`src/rtl/sc_input_conditioner.sv`:
```
// sc_input_conditioner: synchronises and debounces 10 slide switches and
// 4 active-low push buttons for the data memory's MMIO read port.
// Optional build macro KEY_EVENT_LATCH_EN turns `key` into sticky press
// events cleared by key_rd; without it `key` carries debounced levels.
module sc_input_conditioner #(
  parameter int DEBOUNCE_CYCLES = 50000,
  parameter int CNT_W           = 16
) (
  input  logic        clock,
  input  logic        reset,
  input  logic [9:0]  sw_raw,
  input  logic [3:0]  key_n_raw,
  input  logic        key_rd,
  output logic [9:0]  sw,
  output logic [3:0]  key
);

  localparam int               NB      = 14;
  localparam logic [CNT_W-1:0] CNT_MAX = CNT_W'(DEBOUNCE_CYCLES - 1);

  logic [9:0]       sw_sync1_q, sw_sync1_d;
  logic [9:0]       sw_sync2_q, sw_sync2_d;
  logic [3:0]       key_n_sync1_q, key_n_sync1_d;
  logic [3:0]       key_n_sync2_q, key_n_sync2_d;
  logic [NB-1:0]    level;
  logic [NB-1:0]    stable_q, stable_d;
  logic [CNT_W-1:0] cnt_q [NB];
  logic [CNT_W-1:0] cnt_d [NB];

  // Synchroniser shift and per-bit debounce next-state
  always_comb begin
    sw_sync1_d    = sw_raw;
    sw_sync2_d    = sw_sync1_q;
    key_n_sync1_d = key_n_raw;
    key_n_sync2_d = key_n_sync1_q;
    // keys become active-high (pressed = 1) right after synchronisation
    level         = {~key_n_sync2_q, sw_sync2_q};
    stable_d      = stable_q;
    for (int i = 0; i < NB; i++) begin
      cnt_d[i] = cnt_q[i];
      if (level[i] == stable_q[i]) begin
        cnt_d[i] = {CNT_W{1'b0}};
      end else if (cnt_q[i] == CNT_MAX) begin
        stable_d[i] = level[i];
        cnt_d[i]    = {CNT_W{1'b0}};
      end else begin
        cnt_d[i] = cnt_q[i] + CNT_W'(1);
      end
    end
  end

  // Synchroniser, counter and stable-level registers
  always_ff @(posedge clock) begin
    if (reset) begin
      sw_sync1_q    <= 10'h000;
      sw_sync2_q    <= 10'h000;
      key_n_sync1_q <= 4'hf;
      key_n_sync2_q <= 4'hf;
      stable_q      <= {NB{1'b0}};
      for (int i = 0; i < NB; i++) begin
        cnt_q[i] <= {CNT_W{1'b0}};
      end
    end else begin
      sw_sync1_q    <= sw_sync1_d;
      sw_sync2_q    <= sw_sync2_d;
      key_n_sync1_q <= key_n_sync1_d;
      key_n_sync2_q <= key_n_sync2_d;
      stable_q      <= stable_d;
      for (int i = 0; i < NB; i++) begin
        cnt_q[i] <= cnt_d[i];
      end
    end
  end

  assign sw = stable_q[9:0];

`ifdef KEY_EVENT_LATCH_EN
  logic [3:0] key_ev_q, key_ev_d;

  // Sticky press events: read clears, a simultaneous new press wins
  always_comb begin
    key_ev_d = (key_ev_q & ~{4{key_rd}}) | (stable_d[13:10] & ~stable_q[13:10]);
  end

  // Event register
  always_ff @(posedge clock) begin
    if (reset) begin
      key_ev_q <= 4'h0;
    end else begin
      key_ev_q <= key_ev_d;
    end
  end

  assign key = key_ev_q;
`else
  // level build has no read side effect, so the strobe is intentionally unused
  logic unused_key_rd;
  assign unused_key_rd = key_rd;
  assign key = stable_q[13:10];
`endif

endmodule

```
`config.mk`:
```
export PLATFORM = ihp-sg13g2
export DESIGN_NAME = sc_input_conditioner
export DESIGN_NICKNAME = d
export VERILOG_FILES = /design/src/rtl/sc_input_conditioner.sv
export SDC_FILE = /design/constraint.sdc
export NUM_CORES = 1
export LEC_CHECK = 0
export ABC_AREA = 1
export BUFFER_PORTS_ARGS = -buffer_cell sg13g2_buf_2
export CAP_MARGIN = 20
export CELL_PAD_IN_SITES_DETAIL_PLACEMENT = 2
export CELL_PAD_IN_SITES_GLOBAL_PLACEMENT = 2
export CORE_MARGIN = 30
export CORE_UTILIZATION = 35
export CTS_CLUSTER_SIZE = 7
export DETAILED_ROUTE_END_ITERATION = 10
export PLACE_DENSITY = 0.77
export SLEW_MARGIN = 20
export SYNTH_ARGS = -nofsm -noshare
export SYNTH_HDL_FRONTEND = slang
export SYNTH_SLANG_ARGS = --single-unit
```
`constraint.sdc`:
```
create_clock -name clock -period 1.5 [get_ports clock]
set_input_delay 0.3 -clock clock [delete_from_list [all_inputs] [get_ports clock]]
set_output_delay 0.3 -clock clock [all_outputs]
set_load 0.02 [all_outputs]
```
`ihp-sg13g2_excerpts/config.mk`:
```
# From ihp-sg13g2/config.mk (excerpt)
# The design's config.mk overrides what is set with ?=.
export DONT_USE_CELLS += \
sg13g2_lgcp_1 \
sg13g2_sighold \
sg13g2_slgcp_1 \
sg13g2_dfrbp_2
export IO_PLACER_V ?= Metal2
export IO_PLACER_H ?= Metal3
export MIN_ROUTING_LAYER    ?= Metal2
export MAX_ROUTING_LAYER    ?= Metal5
```
`ihp-sg13g2_excerpts/tech.lef`:
```
# From ihp-sg13g2/lef/sg13g2_tech.lef (excerpt)
LAYER Metal2
  TYPE ROUTING ;
  DIRECTION VERTICAL ;
  PITCH 0.48 ;
  WIDTH 0.20 ;
END Metal2
LAYER Metal3
  TYPE ROUTING ;
  DIRECTION HORIZONTAL ;
  PITCH 0.42 ;
  WIDTH 0.20 ;
END Metal3
LAYER Metal4
  TYPE ROUTING ;
  DIRECTION VERTICAL ;
  PITCH 0.48 ;
  WIDTH 0.20 ;
END Metal4
LAYER Metal5
  TYPE ROUTING ;
  DIRECTION HORIZONTAL ;
  PITCH 0.42 ;
  WIDTH 0.20 ;
END Metal5
# From ihp-sg13g2/lef/sg13g2_stdcell.lef (excerpt)
SITE CoreSite
  CLASS CORE ;
  SIZE 0.48 BY 3.78 ;
END CoreSite
```
`ihp-sg13g2_excerpts/setRC.tcl`:
```
# From ihp-sg13g2/setRC.tcl (excerpt)
# Resistance in kohm and capacitance in pF, per um of wire. Final timing uses extracted values instead.
set_layer_rc -layer Metal2 -resistance 2.53519E-03 -capacitance 1.69121E-04
set_layer_rc -layer Metal3 -resistance 1.54329E-03 -capacitance 1.82832E-04
set_layer_rc -layer Metal4 -resistance 6.31424E-04 -capacitance 1.66454E-04
set_layer_rc -layer Metal5 -resistance 6.84051E-04 -capacitance 8.57431E-05
set_wire_rc -signal -resistance 2.07259E-03 -capacitance 1.73072E-04
set_wire_rc -clock -resistance 2.48603E-03 -capacitance 1.44812E-04
```
`ihp-sg13g2_excerpts/cells.lib`:
```
/* An excerpt, not the whole library; the values are those that the flow read. It holds, for a
   selection of cell families, the type with the most instances after synthesis of the first run.
   Some cells of the worst setup path after synthesis of the first run are included. Delay tables
   are given for some arcs of that path, cut to the rows and columns near its slews and loads. The
   other tables are samples, cut to their first index points. Everything else is left out. */
/* ihp-sg13g2/lib/sg13g2_stdcell_typ_1p20V_25C.lib */
library (sg13g2_stdcell_typ_1p20V_25C) {
  delay_model : table_lookup;
  capacitive_load_unit (1,pf);
  leakage_power_unit : "1pW";
  time_unit : "1ns";
  voltage_unit : "1V";
  input_threshold_pct_fall : 50;
  input_threshold_pct_rise : 50;
  nom_temperature : 25;
  nom_voltage : 1.2;
  output_threshold_pct_fall : 50;
  output_threshold_pct_rise : 50;
  slew_lower_threshold_pct_fall : 20;
  slew_lower_threshold_pct_rise : 20;
  slew_upper_threshold_pct_fall : 80;
  slew_upper_threshold_pct_rise : 80;
  operating_conditions (sg13g2_stdcell_typ_1p20V_25C) {
    process : 1;
    temperature : 25;
    voltage : 1.2;
  }
  lu_table_template (TIMING_DELAY_7x7ds1) {
    variable_1 : input_net_transition;
    variable_2 : total_output_net_capacitance;
  }
  power_lut_template (passive_POWER_7x1ds1) {
    variable_1 : input_transition_time;
  }
  cell (sg13g2_dfrbpq_1) {
    area : 48.9888;
    cell_leakage_power : 510.516;
    pin (Q) {
      direction : "output";
      function : "IQ";
      timing () {
        related_pin : "CLK";
        timing_sense : non_unate;
        timing_type : rising_edge;
        cell_rise (TIMING_DELAY_7x7ds1) {
          index_1 ("0.0186, 0.0966, 0.174");
          index_2 ("0.001, 0.0234, 0.039");
          values ( \
            "0.156312, 0.221556, 0.264872", \
            "0.193883, 0.259702, 0.303134", \
            "0.219552, 0.28525, 0.328671" \
          );
        }
      }
    }
    pin (CLK) {
      direction : "input";
      capacitance : 0.00276968;
      internal_power () {
        rise_power (passive_POWER_7x1ds1) {
          index_1 ("0.0186, 0.0966");
          values ( \
            "0.0110468, 0.0106605" \
          );
        }
      }
    }
    pin (D) {
      direction : "input";
      capacitance : 0.00141962;
    }
    pin (RESET_B) {
      direction : "input";
      capacitance : 0.00508666;
    }
    ff (IQ,IQN) {
      clear : "RESET_B'";
      clocked_on : "CLK";
      next_state : "D";
    }
  }
  cell (sg13g2_inv_1) {
    area : 5.4432;
    cell_leakage_power : 63.0032;
    pin (Y) {
      direction : "output";
      function : "!(A)";
    }
    pin (A) {
      direction : "input";
      capacitance : 0.00286745;
    }
  }
  cell (sg13g2_nand2_1) {
    area : 7.2576;
    cell_leakage_power : 81.2456;
    pin (Y) {
      direction : "output";
      function : "!(A*B)";
    }
    pin (A) {
      direction : "input";
      capacitance : 0.00288593;
    }
    pin (B) {
      direction : "input";
      capacitance : 0.00297812;
    }
  }
  cell (sg13g2_nand2_2) {
    area : 10.8864;
    pin (Y) {
      direction : "output";
      function : "!(A*B)";
      timing () {
        related_pin : "B";
        timing_sense : negative_unate;
        timing_type : combinational;
        cell_fall (TIMING_DELAY_7x7ds1) {
          index_1 ("0.0186, 0.0966");
          index_2 ("0.001, 0.0468");
          values ( \
            "0.0335398, 0.133185", \
            "0.0573555, 0.170153" \
          );
        }
      }
    }
    pin (A) {
      direction : "input";
      capacitance : 0.00559162;
    }
    pin (B) {
      direction : "input";
      capacitance : 0.00571313;
    }
  }
  cell (sg13g2_nand2b_2) {
    area : 14.5152;
    pin (Y) {
      direction : "output";
      function : "!(!A_N*B)";
      timing () {
        related_pin : "B";
        timing_sense : negative_unate;
        timing_type : combinational;
        cell_rise (TIMING_DELAY_7x7ds1) {
          index_1 ("0.0186, 0.0966");
          index_2 ("0.001, 0.0468, 0.078");
          values ( \
            "0.0202435, 0.0865096, 0.129812", \
            "0.0386663, 0.129232, 0.174052" \
          );
        }
      }
    }
    pin (A_N) {
      direction : "input";
      capacitance : 0.00219968;
    }
    pin (B) {
      direction : "input";
      capacitance : 0.00561566;
    }
  }
  cell (sg13g2_nor2_1) {
    area : 7.2576;
    cell_leakage_power : 82.9235;
    pin (Y) {
      direction : "output";
      function : "!(A+B)";
    }
    pin (A) {
      direction : "input";
      capacitance : 0.00304068;
    }
    pin (B) {
      direction : "input";
      capacitance : 0.00291906;
    }
  }
  cell (sg13g2_nor3_2) {
    area : 16.3296;
    pin (Y) {
      direction : "output";
      function : "!(A+B+C)";
      timing () {
        related_pin : "C";
        timing_sense : negative_unate;
        timing_type : combinational;
        cell_rise (TIMING_DELAY_7x7ds1) {
          index_1 ("0.0186, 0.0966, 0.174, 0.3294");
          index_2 ("0.001, 0.0468, 0.078");
          values ( \
            "0.0462979, 0.253526, 0.390759", \
            "0.0695274, 0.282839, 0.420789", \
            "0.0837911, 0.313448, 0.451341", \
            "0.103388, 0.372808, 0.514885" \
          );
        }
      }
    }
    pin (A) {
      direction : "input";
      capacitance : 0.00575969;
    }
    pin (B) {
      direction : "input";
      capacitance : 0.0057518;
    }
    pin (C) {
      direction : "input";
      capacitance : 0.00557185;
    }
  }
}
```
-- After elaboration in Yosys (flattened, before gate mapping)
Memory sizes are Yosys's and may differ from the RTL's.
Cells that the tools add are included.
- memories: 1
- ROM bits: 0
- output and inout bits: 14
- bits in writable memories: 224
- word-level logic and storage cells: 149
- bits in latches: 0
- bits of input ports: 17
- bits in registers: 42
- $mul: 0
- eq/ne operators: 28
- shift operators: 0
- bitwise logic cells: 29
- divide/modulo/power cells: 0
- add/subtract/negate cells: 14
- magnitude comparators: 0
- mux-type cells: 45
- reductions and logical operators: 14
- memories (memory ; words ; width ; rd ports ; clocked after Yosys merged registers in ; wr ports ; RTL line ; source):
    cnt_q ; 14 ; 16 ; 14 ; 0 ; 14 ; 27 ; logic [CNT_W-1:0] cnt_q [NB];
- operators with widths (cell ; number):
    16-bit two-way mux ; 42
    16-bit by 1-bit adder with 16-bit output, second input constant ; 14
    16-bit == test, second input constant ; 14
    2-bit AND reduction ; 14
    1-bit == test ; 14
    1-bit inverter ; 14
    1-bit bitwise OR ; 14
    4-bit inverter ; 1
    1-bit two-way mux ; 3

-- Depth between registers and ports, before layout
Gate-level depths: netlist of the first run.
- word-level depth: 4
- gate-level depth with buffers: 13
- gate-level depth less buffers: 13

-- Worst setup path after synthesis of the first run
Ideal clock, no wire load.
- path type: reg-to-reg
- start point: mem cnt_q[8][0], in the netlist cnt_q[1][0]
- end point: mem cnt_q[8][15], in the netlist cnt_q[1][15]
- data arrival time: 1.202 ns
- data required time: 1.381 ns
- slack: 0.179 ns
- buffers on the path: 0
- period minus slack after synthesis: 1.321 ns
- stages on the path, launching flop included: 10
- setup time: 0.119 ns
- path through: dfrbpq_1 -> nand2_2 -> nor3_2 -> nand4_1 -> nor3_2 -> nand4_1 -> nor3_2 -> nand2_2 -> nand2b_2 -> nor2b_2
- RTL lines (item ; RTL line):
    start, declared ; 27

-- The excerpt's cells in the synthesized netlist of the first run
- cells by type (cell ; number ; total area (um^2)):
    dfrbpq_1 ; 266 ; 13031.0
    nor2_1 ; 254 ; 1843.4
    inv_1 ; 182 ; 990.7
    nand2_1 ; 84 ; 609.6
    nor3_2 ; 30 ; 489.9
    nand2_2 ; 24 ; 261.3
    nand2b_2 ; 8 ; 116.1
    types not in the excerpt (17) ; 474 ; 4526.9
    all cells ; 1322 ; 21869.0

-- Worst setup path after synthesis of the first run, arc by arc
Ideal clock, no wire load.
- path type: reg-to-reg
- launch clock arrival: 0.0000 ns
- arcs (cell ; arc ; edges ; input transition (ns) ; fanout ; output load (pF) ; cell delay (ns) ; arrival at the output (ns)):
    dfrbpq_1 ; CLK->Q ; rise->rise ; 0.0000 ; 3 ; 0.0120 ; 0.1792 ; 0.1792
    nand2_2 ; B->Y ; rise->fall ; 0.0592 ; 3 ; 0.0111 ; 0.0693 ; 0.2485
    nor3_2 ; C->Y ; fall->rise ; 0.0495 ; 5 ; 0.0145 ; 0.1174 ; 0.3659
    nand4_1 ; A->Y ; rise->fall ; 0.1292 ; 3 ; 0.0111 ; 0.1775 ; 0.5434
    nor3_2 ; C->Y ; fall->rise ; 0.1670 ; 4 ; 0.0118 ; 0.1363 ; 0.6797
    nand4_1 ; A->Y ; rise->fall ; 0.1288 ; 3 ; 0.0111 ; 0.1774 ; 0.8571
    nor3_2 ; C->Y ; fall->rise ; 0.1670 ; 4 ; 0.0151 ; 0.1529 ; 1.0100
    nand2_2 ; A->Y ; rise->fall ; 0.1477 ; 2 ; 0.0078 ; 0.0767 ; 1.0867
    nand2b_2 ; B->Y ; fall->rise ; 0.0570 ; 1 ; 0.0027 ; 0.0322 ; 1.1190
    nor2b_2 ; B_N->Y ; rise->rise ; 0.0248 ; 1 ; 0.0014 ; 0.0828 ; 1.2018
- data arrival time: 1.2018 ns
- data required time: 1.3812 ns
- slack: 0.1794 ns

==> results of run 1 <==
==> power groups by stage <==
stage | registers [W] | logic, W | clock network [W]
floorplan | 0.00972 | 0.000133 | 0
global placement | 0.00973 | 0.000184 | 0
detailed placement | 0.00973 | 0.000188 | 0
CTS | 0.00965 | 0.000189 | 0.00656
global route | 0.00965 | 0.000235 | 0.00681
finish | 0.00966 | 0.000198 | 0.00641
==> worst paths after layout <==
| check | from | end | slack, ps |
|---|---|---|---|
| worst max-delay path | cnt_q[1][80] | cnt_q[1][95] | 80 |
| worst min-delay path | sw_raw[1] | sw_sync1_q[1] | 140 |
| worst max register to register | cnt_q[1][80] | cnt_q[1][95] | 80 |
| worst min register to register | key_n_sync1_q[2] | key_n_sync2_q[2] | 260 |
==> final cells by class <==
| type | count | area [µm²] |
|---|---|---|
| inverters | 182 | 991 |
| fillers | 4131 | 35300 |
| clock buffers | 49 | 2030 |
| multi-input cells | 849 | 7720 |
| repair buffers | 152 | 1210 |
| tie cells | 266 | 1930 |
| flip-flops and latches | 266 | 13000 |
==> stage by stage <==
stage	TNS [ps]	cells	hold slack, ps
after CTS	0	1725	105
final	0	1764	144
after global routing	-197	1764	95.6
after global placement	0	1674	248
after floorplan	0	1587	246
after detailed placement	-27.1	1674	255
==> registers in the layout, indices dropped and copies added (netlist names) <==
| name | cells |
|---|---|
| cnt_q | 224 |
| key_n_sync1_q | 4 |
| key_n_sync2_q | 4 |
| stable_q | 14 |
| sw_sync1_q | 10 |
| sw_sync2_q | 10 |
==> synth_stat cells (all sizes together) <==
cell      n  area [µm²]
nand3b   11         140
nand3    36         327
xnor2     8         116
nor2b    71         720
xor2      4        58.1
nand2   108         871
and3      1        12.7
nor3    223        2240
nor4     12         131
buf      24         174
and2     12         109
a21oi    25         227
tiehi     1        7.26
o21ai    31         281
nand4    29         316
inv     182         991
nor2    261        1920
dfrbpq  266       13000
nand2b   17         198
==> cells by family after synthesis <==
kind of cell	Yosys count	synth area share, %
AO/OA/AOI/OAI	56	2.32
XOR/XNOR	12	0.796
buffers and inverters	206	5.33
flip-flops	266	59.6
other	1	0.0332
AND/OR/NAND/NOR	781	31.9
==> routing by layer <==
layer | vias up | global-route usage, %
Metal1 | 5104 | -
Metal2 | 3739 | 12.5
Metal3 | 20 | 6.92
Metal4 | 0 | 0.00877
Metal5 | - | 0
==> layout by cell type (no fill, tap or decap) <==
master    count
tiehi       266
dfrbpq_1    261
nor2_1      254
nor3_1      191
inv_1       182
buf_1       110
nand2_1      75
nor2b_1      48
buf_16       40
buf_2        39
nand3_1      36
nand2_2      33
nor3_2       32
o21ai_1      31
nand4_1      29
a21oi_1      25
nor2b_2      23
nor4_1       12
and2_1       12
nand3b_1     11
buf_8        11
nand2b_1      9
xnor2_1       8
nand2b_2      8
nor2_2        7
dfrbpq_2      5
xor2_1        4
and3_1        1
buf_4         1
==> what timing repair did <==
item / 4_1_cts / 5_1_grt
pin swaps: 2 / 22
resized for setup: 1 / 17
endpoints found under the setup margin: 1 / 38
setup buffers: 2 / 39
==> out/summary.txt, run 1 <==
Post-Layout Inst Area: 26900 µm²
Fin crit share: 94.4%
Crit-path max cell delay: 200 ps
Max stage delay cell, worst path: dfrbpq_2
Worst slew pin tran: 215 ps
Core area: 62300 µm²
Final min period: 1420 ps
Avg Cell Area, Syn: 16.5 µm²
Initial DRT Pass Iterations: 4
DRC: 0
Metal3 routed WL: 13200 µm
Unrepaired setup endpoints after global routing: true
Clock Tree Buf Depth: 3
Clock Latency Late Sink: 310 ps
Initial Utilization: 35.1%
Worst EP required: 1680 ps
Max-fanout violation count: 0
Library cells used by synthesis: 24
Skew final: 7.46 ps
Post-DR vias/cell: 5.02
Register-to-Register Path Depth: 9
Initial drt markers: 225
Top Metal Used: Metal4
CTS sink count: 266
WL per Instance: 19.6 µm
First-pass GRT wire length: 58200 µm
Post-DP HPWL: 26300 µm
Initial antenna violation count: 0
Vias after detailed routing: 8863
Share of post-route cells with drive strength above 1: 11.3%
Critical path data arrival time: 1600 ps
Slew headroom: 91.4%
Peak VDD IR: 0.00843 V
Max Slew Vio Count: 0
Clk root buf: buf_8
Combinational Power Share: 1.2%
Cell count along the critical path: 9
Vias in the first global route: 9837
Die area: 96100 µm²
DIE WIDTH: 310 µm
CP Capture Type: flop
Metal4 wire length: 106 µm
Post-Syn Area: 21900 µm²
TAP cells: 0
Clk network pwr share: 39.4%
H-tree levels: 3
Gr ovfl total: 0
Area after DPL: 24500 µm²
Reg clk slew, reported paths: 20 ps
Fmax: 706 MHz
Worst-path maximum fanout: 4
Lkg Pwr: 2270 nW
Max-cap violations: 0
CTS Buf Count: 47
Sequential power share: 59.4%
Outcome: finished, final reports clean
Fin nets: 1781
Seq cells post-synth: 266
P_int: 0.0140 W
PortBufs: 29
Syn-to-layout area delta: 23.1%
Cell family with the largest share of critical-path delay: simple AND/OR/NAND/NOR gates
WL Metal2: 21300 µm
Hold depth: 2
Psw: 0.00228 W
Placer Congestion: 0.472
Power, Total: 0.0163 W
Sequential share of the synthesized area: 59.6%
IO Pins: 31
Tot GR Track Use: 4.70%
CTS tree: built
Cell Chain, Critical Path: nand2_2 -> nor3_2 -> nand4_1 -> nor3_2 -> nand4_1 -> nor3_2 -> nand2_2 -> nand2b_2 -> nor2b_2
Post-synthesis cell count: 1322
Top cell by count, worst path: nor3_2
Pwr Density: 604 nW/µm²
FP Rows: 66
Largest net degree at the start of global routing: 9
Hold_buf cts: 0
Final setup fails: 0
Sw frac: 14.0%
Worst setup SP type: flop
Final worst slack: 83.6 ps
Post-route antenna net violation count: 0
Bufs and invs on worst path: 0
Dpl ws: -27.1 ps
CP Class: flop to flop
Number of inserted diodes: 0
Final Util: 43.2%
Die Ht: 310 µm
Final wirelength: 34600 µm
HP Class: primary input to flop
Synth warn: 2
Final hold vios: 0
Power figures use the tool's default switching activity.
==> inputs of run 2 (changes only) <==
--- a/config.mk
+++ b/config.mk
@@ -5,7 +5,6 @@
 export SDC_FILE = /design/constraint.sdc
 export NUM_CORES = 1
 export LEC_CHECK = 0
-export ABC_AREA = 1
 export BUFFER_PORTS_ARGS = -buffer_cell sg13g2_buf_2
 export CAP_MARGIN = 20
 export CELL_PAD_IN_SITES_DETAIL_PLACEMENT = 2
@@ -14,7 +13,7 @@
 export CORE_UTILIZATION = 35
 export CTS_CLUSTER_SIZE = 7
 export DETAILED_ROUTE_END_ITERATION = 10
-export PLACE_DENSITY = 0.77
+export PLACE_DENSITY_LB_ADDON = 0.2
 export SLEW_MARGIN = 20
 export SYNTH_ARGS = -nofsm -noshare
 export SYNTH_HDL_FRONTEND = slang
==> constraint.sdc (replaced) <==
create_clock -name clock -period 1.42 [get_ports clock]
set_input_delay 0.284 -clock clock [delete_from_list [all_inputs] [get_ports clock]]
set_output_delay 0.284 -clock clock [all_outputs]
set_load 0.02 [all_outputs]
==> out/summary.txt, run 2 <==
Outcome: finished, final reports clean (unchanged)
Syn-to-layout area delta: 15.7% (was 23.1%)
Number of inserted diodes: 0 (unchanged)
Final wirelength: 37400 µm (was 34600 µm)
Reg clk slew, reported paths: 20 ps (about the same)
Most frequent cell after synthesis: dfrbpq_1 (unchanged)
First-pass GRT wire length: 63600 µm (was 58200 µm)
Clock Tree Buf Depth: 3 (unchanged)
Worst-path maximum fanout: 7 (was 4)
Worst setup SP type: flop (unchanged)
FP Rows: 69 (was 66)
Initial DRT Pass Iterations: 5 (was 4)
Metal2 Use GR: 12.5% (about the same)
CTS Buf Count: 47 (unchanged)
Share of post-route cells with drive strength above 1: 6.00% (was 11.3%)
Clk root buf: buf_8 (unchanged)
Max Slew Vio Count: 0 (unchanged)
Seq cells post-synth: 266 (unchanged)
Die area: 105000 µm² (was 96100 µm²)
Lkg Pwr: 2590 nW (was 2270 nW)
Most frequent cells in the layout: 266 x dfrbpq_1, 266 x tiehi, 251 x nor2_1 (was 266 x tiehi, 261 x dfrbpq_1, 254 x nor2_1)
Fmax: 770 MHz (was 706 MHz)
Post-DR vias/cell: 5.39 (was 5.02)
Postcts setup bufs: 0 (was 2)
Post-synth top flop: dfrbpq_1 (unchanged)
Final setup fails: 0 (unchanged)
CP Class: flop to flop (unchanged)
IO Pins: 31 (unchanged)
Hold_buf cts: 0 (unchanged)
Max-fanout violation count: 0 (unchanged)
WHS: 121 ps (was 144 ps)
Cell taking the most area after synthesis: dfrbpq_1 (unchanged)
Library cells used by synthesis: 30 (was 24)
Final Util: 41.0% (was 43.2%)
CTS sink count: 266 (unchanged)
GR Util Metal3: 7.30% (was 6.92%)
CTS tree: built (unchanged)
Core area: 68600 µm² (was 62300 µm²)
Initial drt markers: 236 (was 225)
Vias in the first global route: 10500 (was 9837)
Synth area leaders: dfrbpq_1 54%, xnor2_1 9.1%, nor2_1 7.5% (was dfrbpq_1 60%, nor2_1 8.4%, nor3_1 8.0%)
Sequential share of the synthesized area: 53.7% (was 59.6%)
Avg Cell Area, Syn: 17.3 µm² (was 16.5 µm²)
Post-synthesis cell count: 1405 (was 1322)
Fin crit share: 91.4% (was 94.4%)
Die Ht: 323 µm (was 310 µm)
Vias after detailed routing: 9256 (was 8863)
Max reg flops: 224 (unchanged)
Initial antenna violation count: 0 (unchanged)
HP Class: primary input to flop (unchanged)
WL per Instance: 21.8 µm (was 19.6 µm)
Worst EP required: 1600 ps (was 1680 ps)
TAP cells: 0 (unchanged)
DRC: 0 (unchanged)
Tot GR Track Use: 4.82% (was 4.70%)
Power, Total: 0.0172 W (was 0.0163 W)
Pwr Density: 613 nW/µm² (was 604 nW/µm²)
Biggest register: cnt_q (unchanged)
Critical path data arrival time: 1480 ps (was 1600 ps)
Most used routing layer: Metal2 (unchanged)
DIE WIDTH: 323 µm (was 310 µm)
Peak VDD IR: 0.0121 V (was 0.00843 V)
Post-route antenna net violation count: 0 (unchanged)
CP Capture Type: flop (unchanged)
Largest net degree at the start of global routing: 9 (unchanged)
Synth top cells by count: 266 x dfrbpq_1, 251 x nor2_1, 152 x xnor2_1 (was 266 x dfrbpq_1, 254 x nor2_1, 193 x nor3_1)
Unrepaired setup endpoints after global routing: false (was true)
Final min period: 1300 ps (was 1420 ps)
Clock Latency Late Sink: 320 ps (was 310 ps)
Hold path startpoint: sw_raw[6] (was sw_raw[1])
Post-Syn Area: 24300 µm² (was 21900 µm²)
Placer Congestion: 0.474 (was 0.472)
Initial Utilization: 35.4% (was 35.1%)
Slew headroom: 86.8% (was 91.4%)
Fin nets: 1735 (was 1781)
Worst slew pin tran: 330 ps (was 215 ps)
Gr ovfl total: 0 (unchanged)
Synth warn: 2 (unchanged)
Max-cap violations: 0 (unchanged)
Largest regs: cnt_q (224), stable_q (14) (unchanged)
Fin Setup TNS: 0 ps (unchanged)
Skew final: 10.0 ps (was 7.46 ps)
Critical R2R Launch: cnt_q[1][48] (was cnt_q[1][80])
Final hold vios: 0 (unchanged)
Post_cts resized: 0 (was 1)
PortBufs: 29 (unchanged)
Critical Path Start: cnt_q[1][48] (was cnt_q[1][80])
H-tree levels: 3 (unchanged)
Synth top area share: 53.7% (was 59.6%)
Routing usage on Metal4: 0% (was 0.00877%)
Post-DP HPWL: 27800 µm (was 26300 µm)
run 2: cell count changes after synthesis, sizes merged, moves of 17 or more:
cell and delta:
xnor2 +144, nand4 +48, a21o +17, nand3 +28, nor4 +53, or2 +21, nor2b -31, xor2 +50
buf +70, nor3 -185, inv -116, nand2 -45
run 2: layout make-up:
cell class                 instances  area [µm²]
inverter                          66         359
sequential                       266       13000
fill                            4518       40500
multi-input combinational        978        9980
tie                              266        1930
clock buffer                      49        2030
timing repair buffer              93         775
run 2: logic make-up after synthesis:
kind of cell           after synthesis  share of synthesized area [%]
other                                1                         0.0299
buffers and inverters              160                           5.24
AND/OR/NAND/NOR                    694                           25.6
XOR/XNOR                           206                           12.3
AO/OA/AOI/OAI                       78                           3.19
flip-flops                         266                           53.7
run 2: where the power goes:
part / internal, W / switching (W) / total, W
clock: 0.00454 / 0.00228 / 0.00682
sequential: 0.0102 / 0.0000201 / 0.0102
combinational: 0.0000641 / 0.000150 / 0.000214
run 2: stage by stage:
stage,cell area (µm²),setup WS [ps],instances
after floorplan,26200,335,1670
after global placement,26100,155,1669
after detailed placement,26100,108,1669
after CTS,28100,113,1718
after global routing,28100,13.8,1718
final,28100,122,1718
run 2: metal layers:
layer	vias to the layer above	routed length, µm
Metal5	-	0
Metal1	5246	-
Metal4	0	42
Metal3	18	15200
Metal2	3992	22100
run 2: critical path, cell delays in order (launching register included):
cell and delay (ps):
dfrbpq_1 230, nand4_1 270, or4_1 280, o21ai_1 110
buf_1 190, a21oi_1 80
run 2: final timing paths:
path	cells past startpoint	slack, ps	to
worst min-delay path	2	120	sw_sync1_q[6]
worst max-delay path	5	120	cnt_q[1][63]
worst max register to register	5	120	cnt_q[1][63]
worst min register to register	1	260	sw_sync2_q[7]
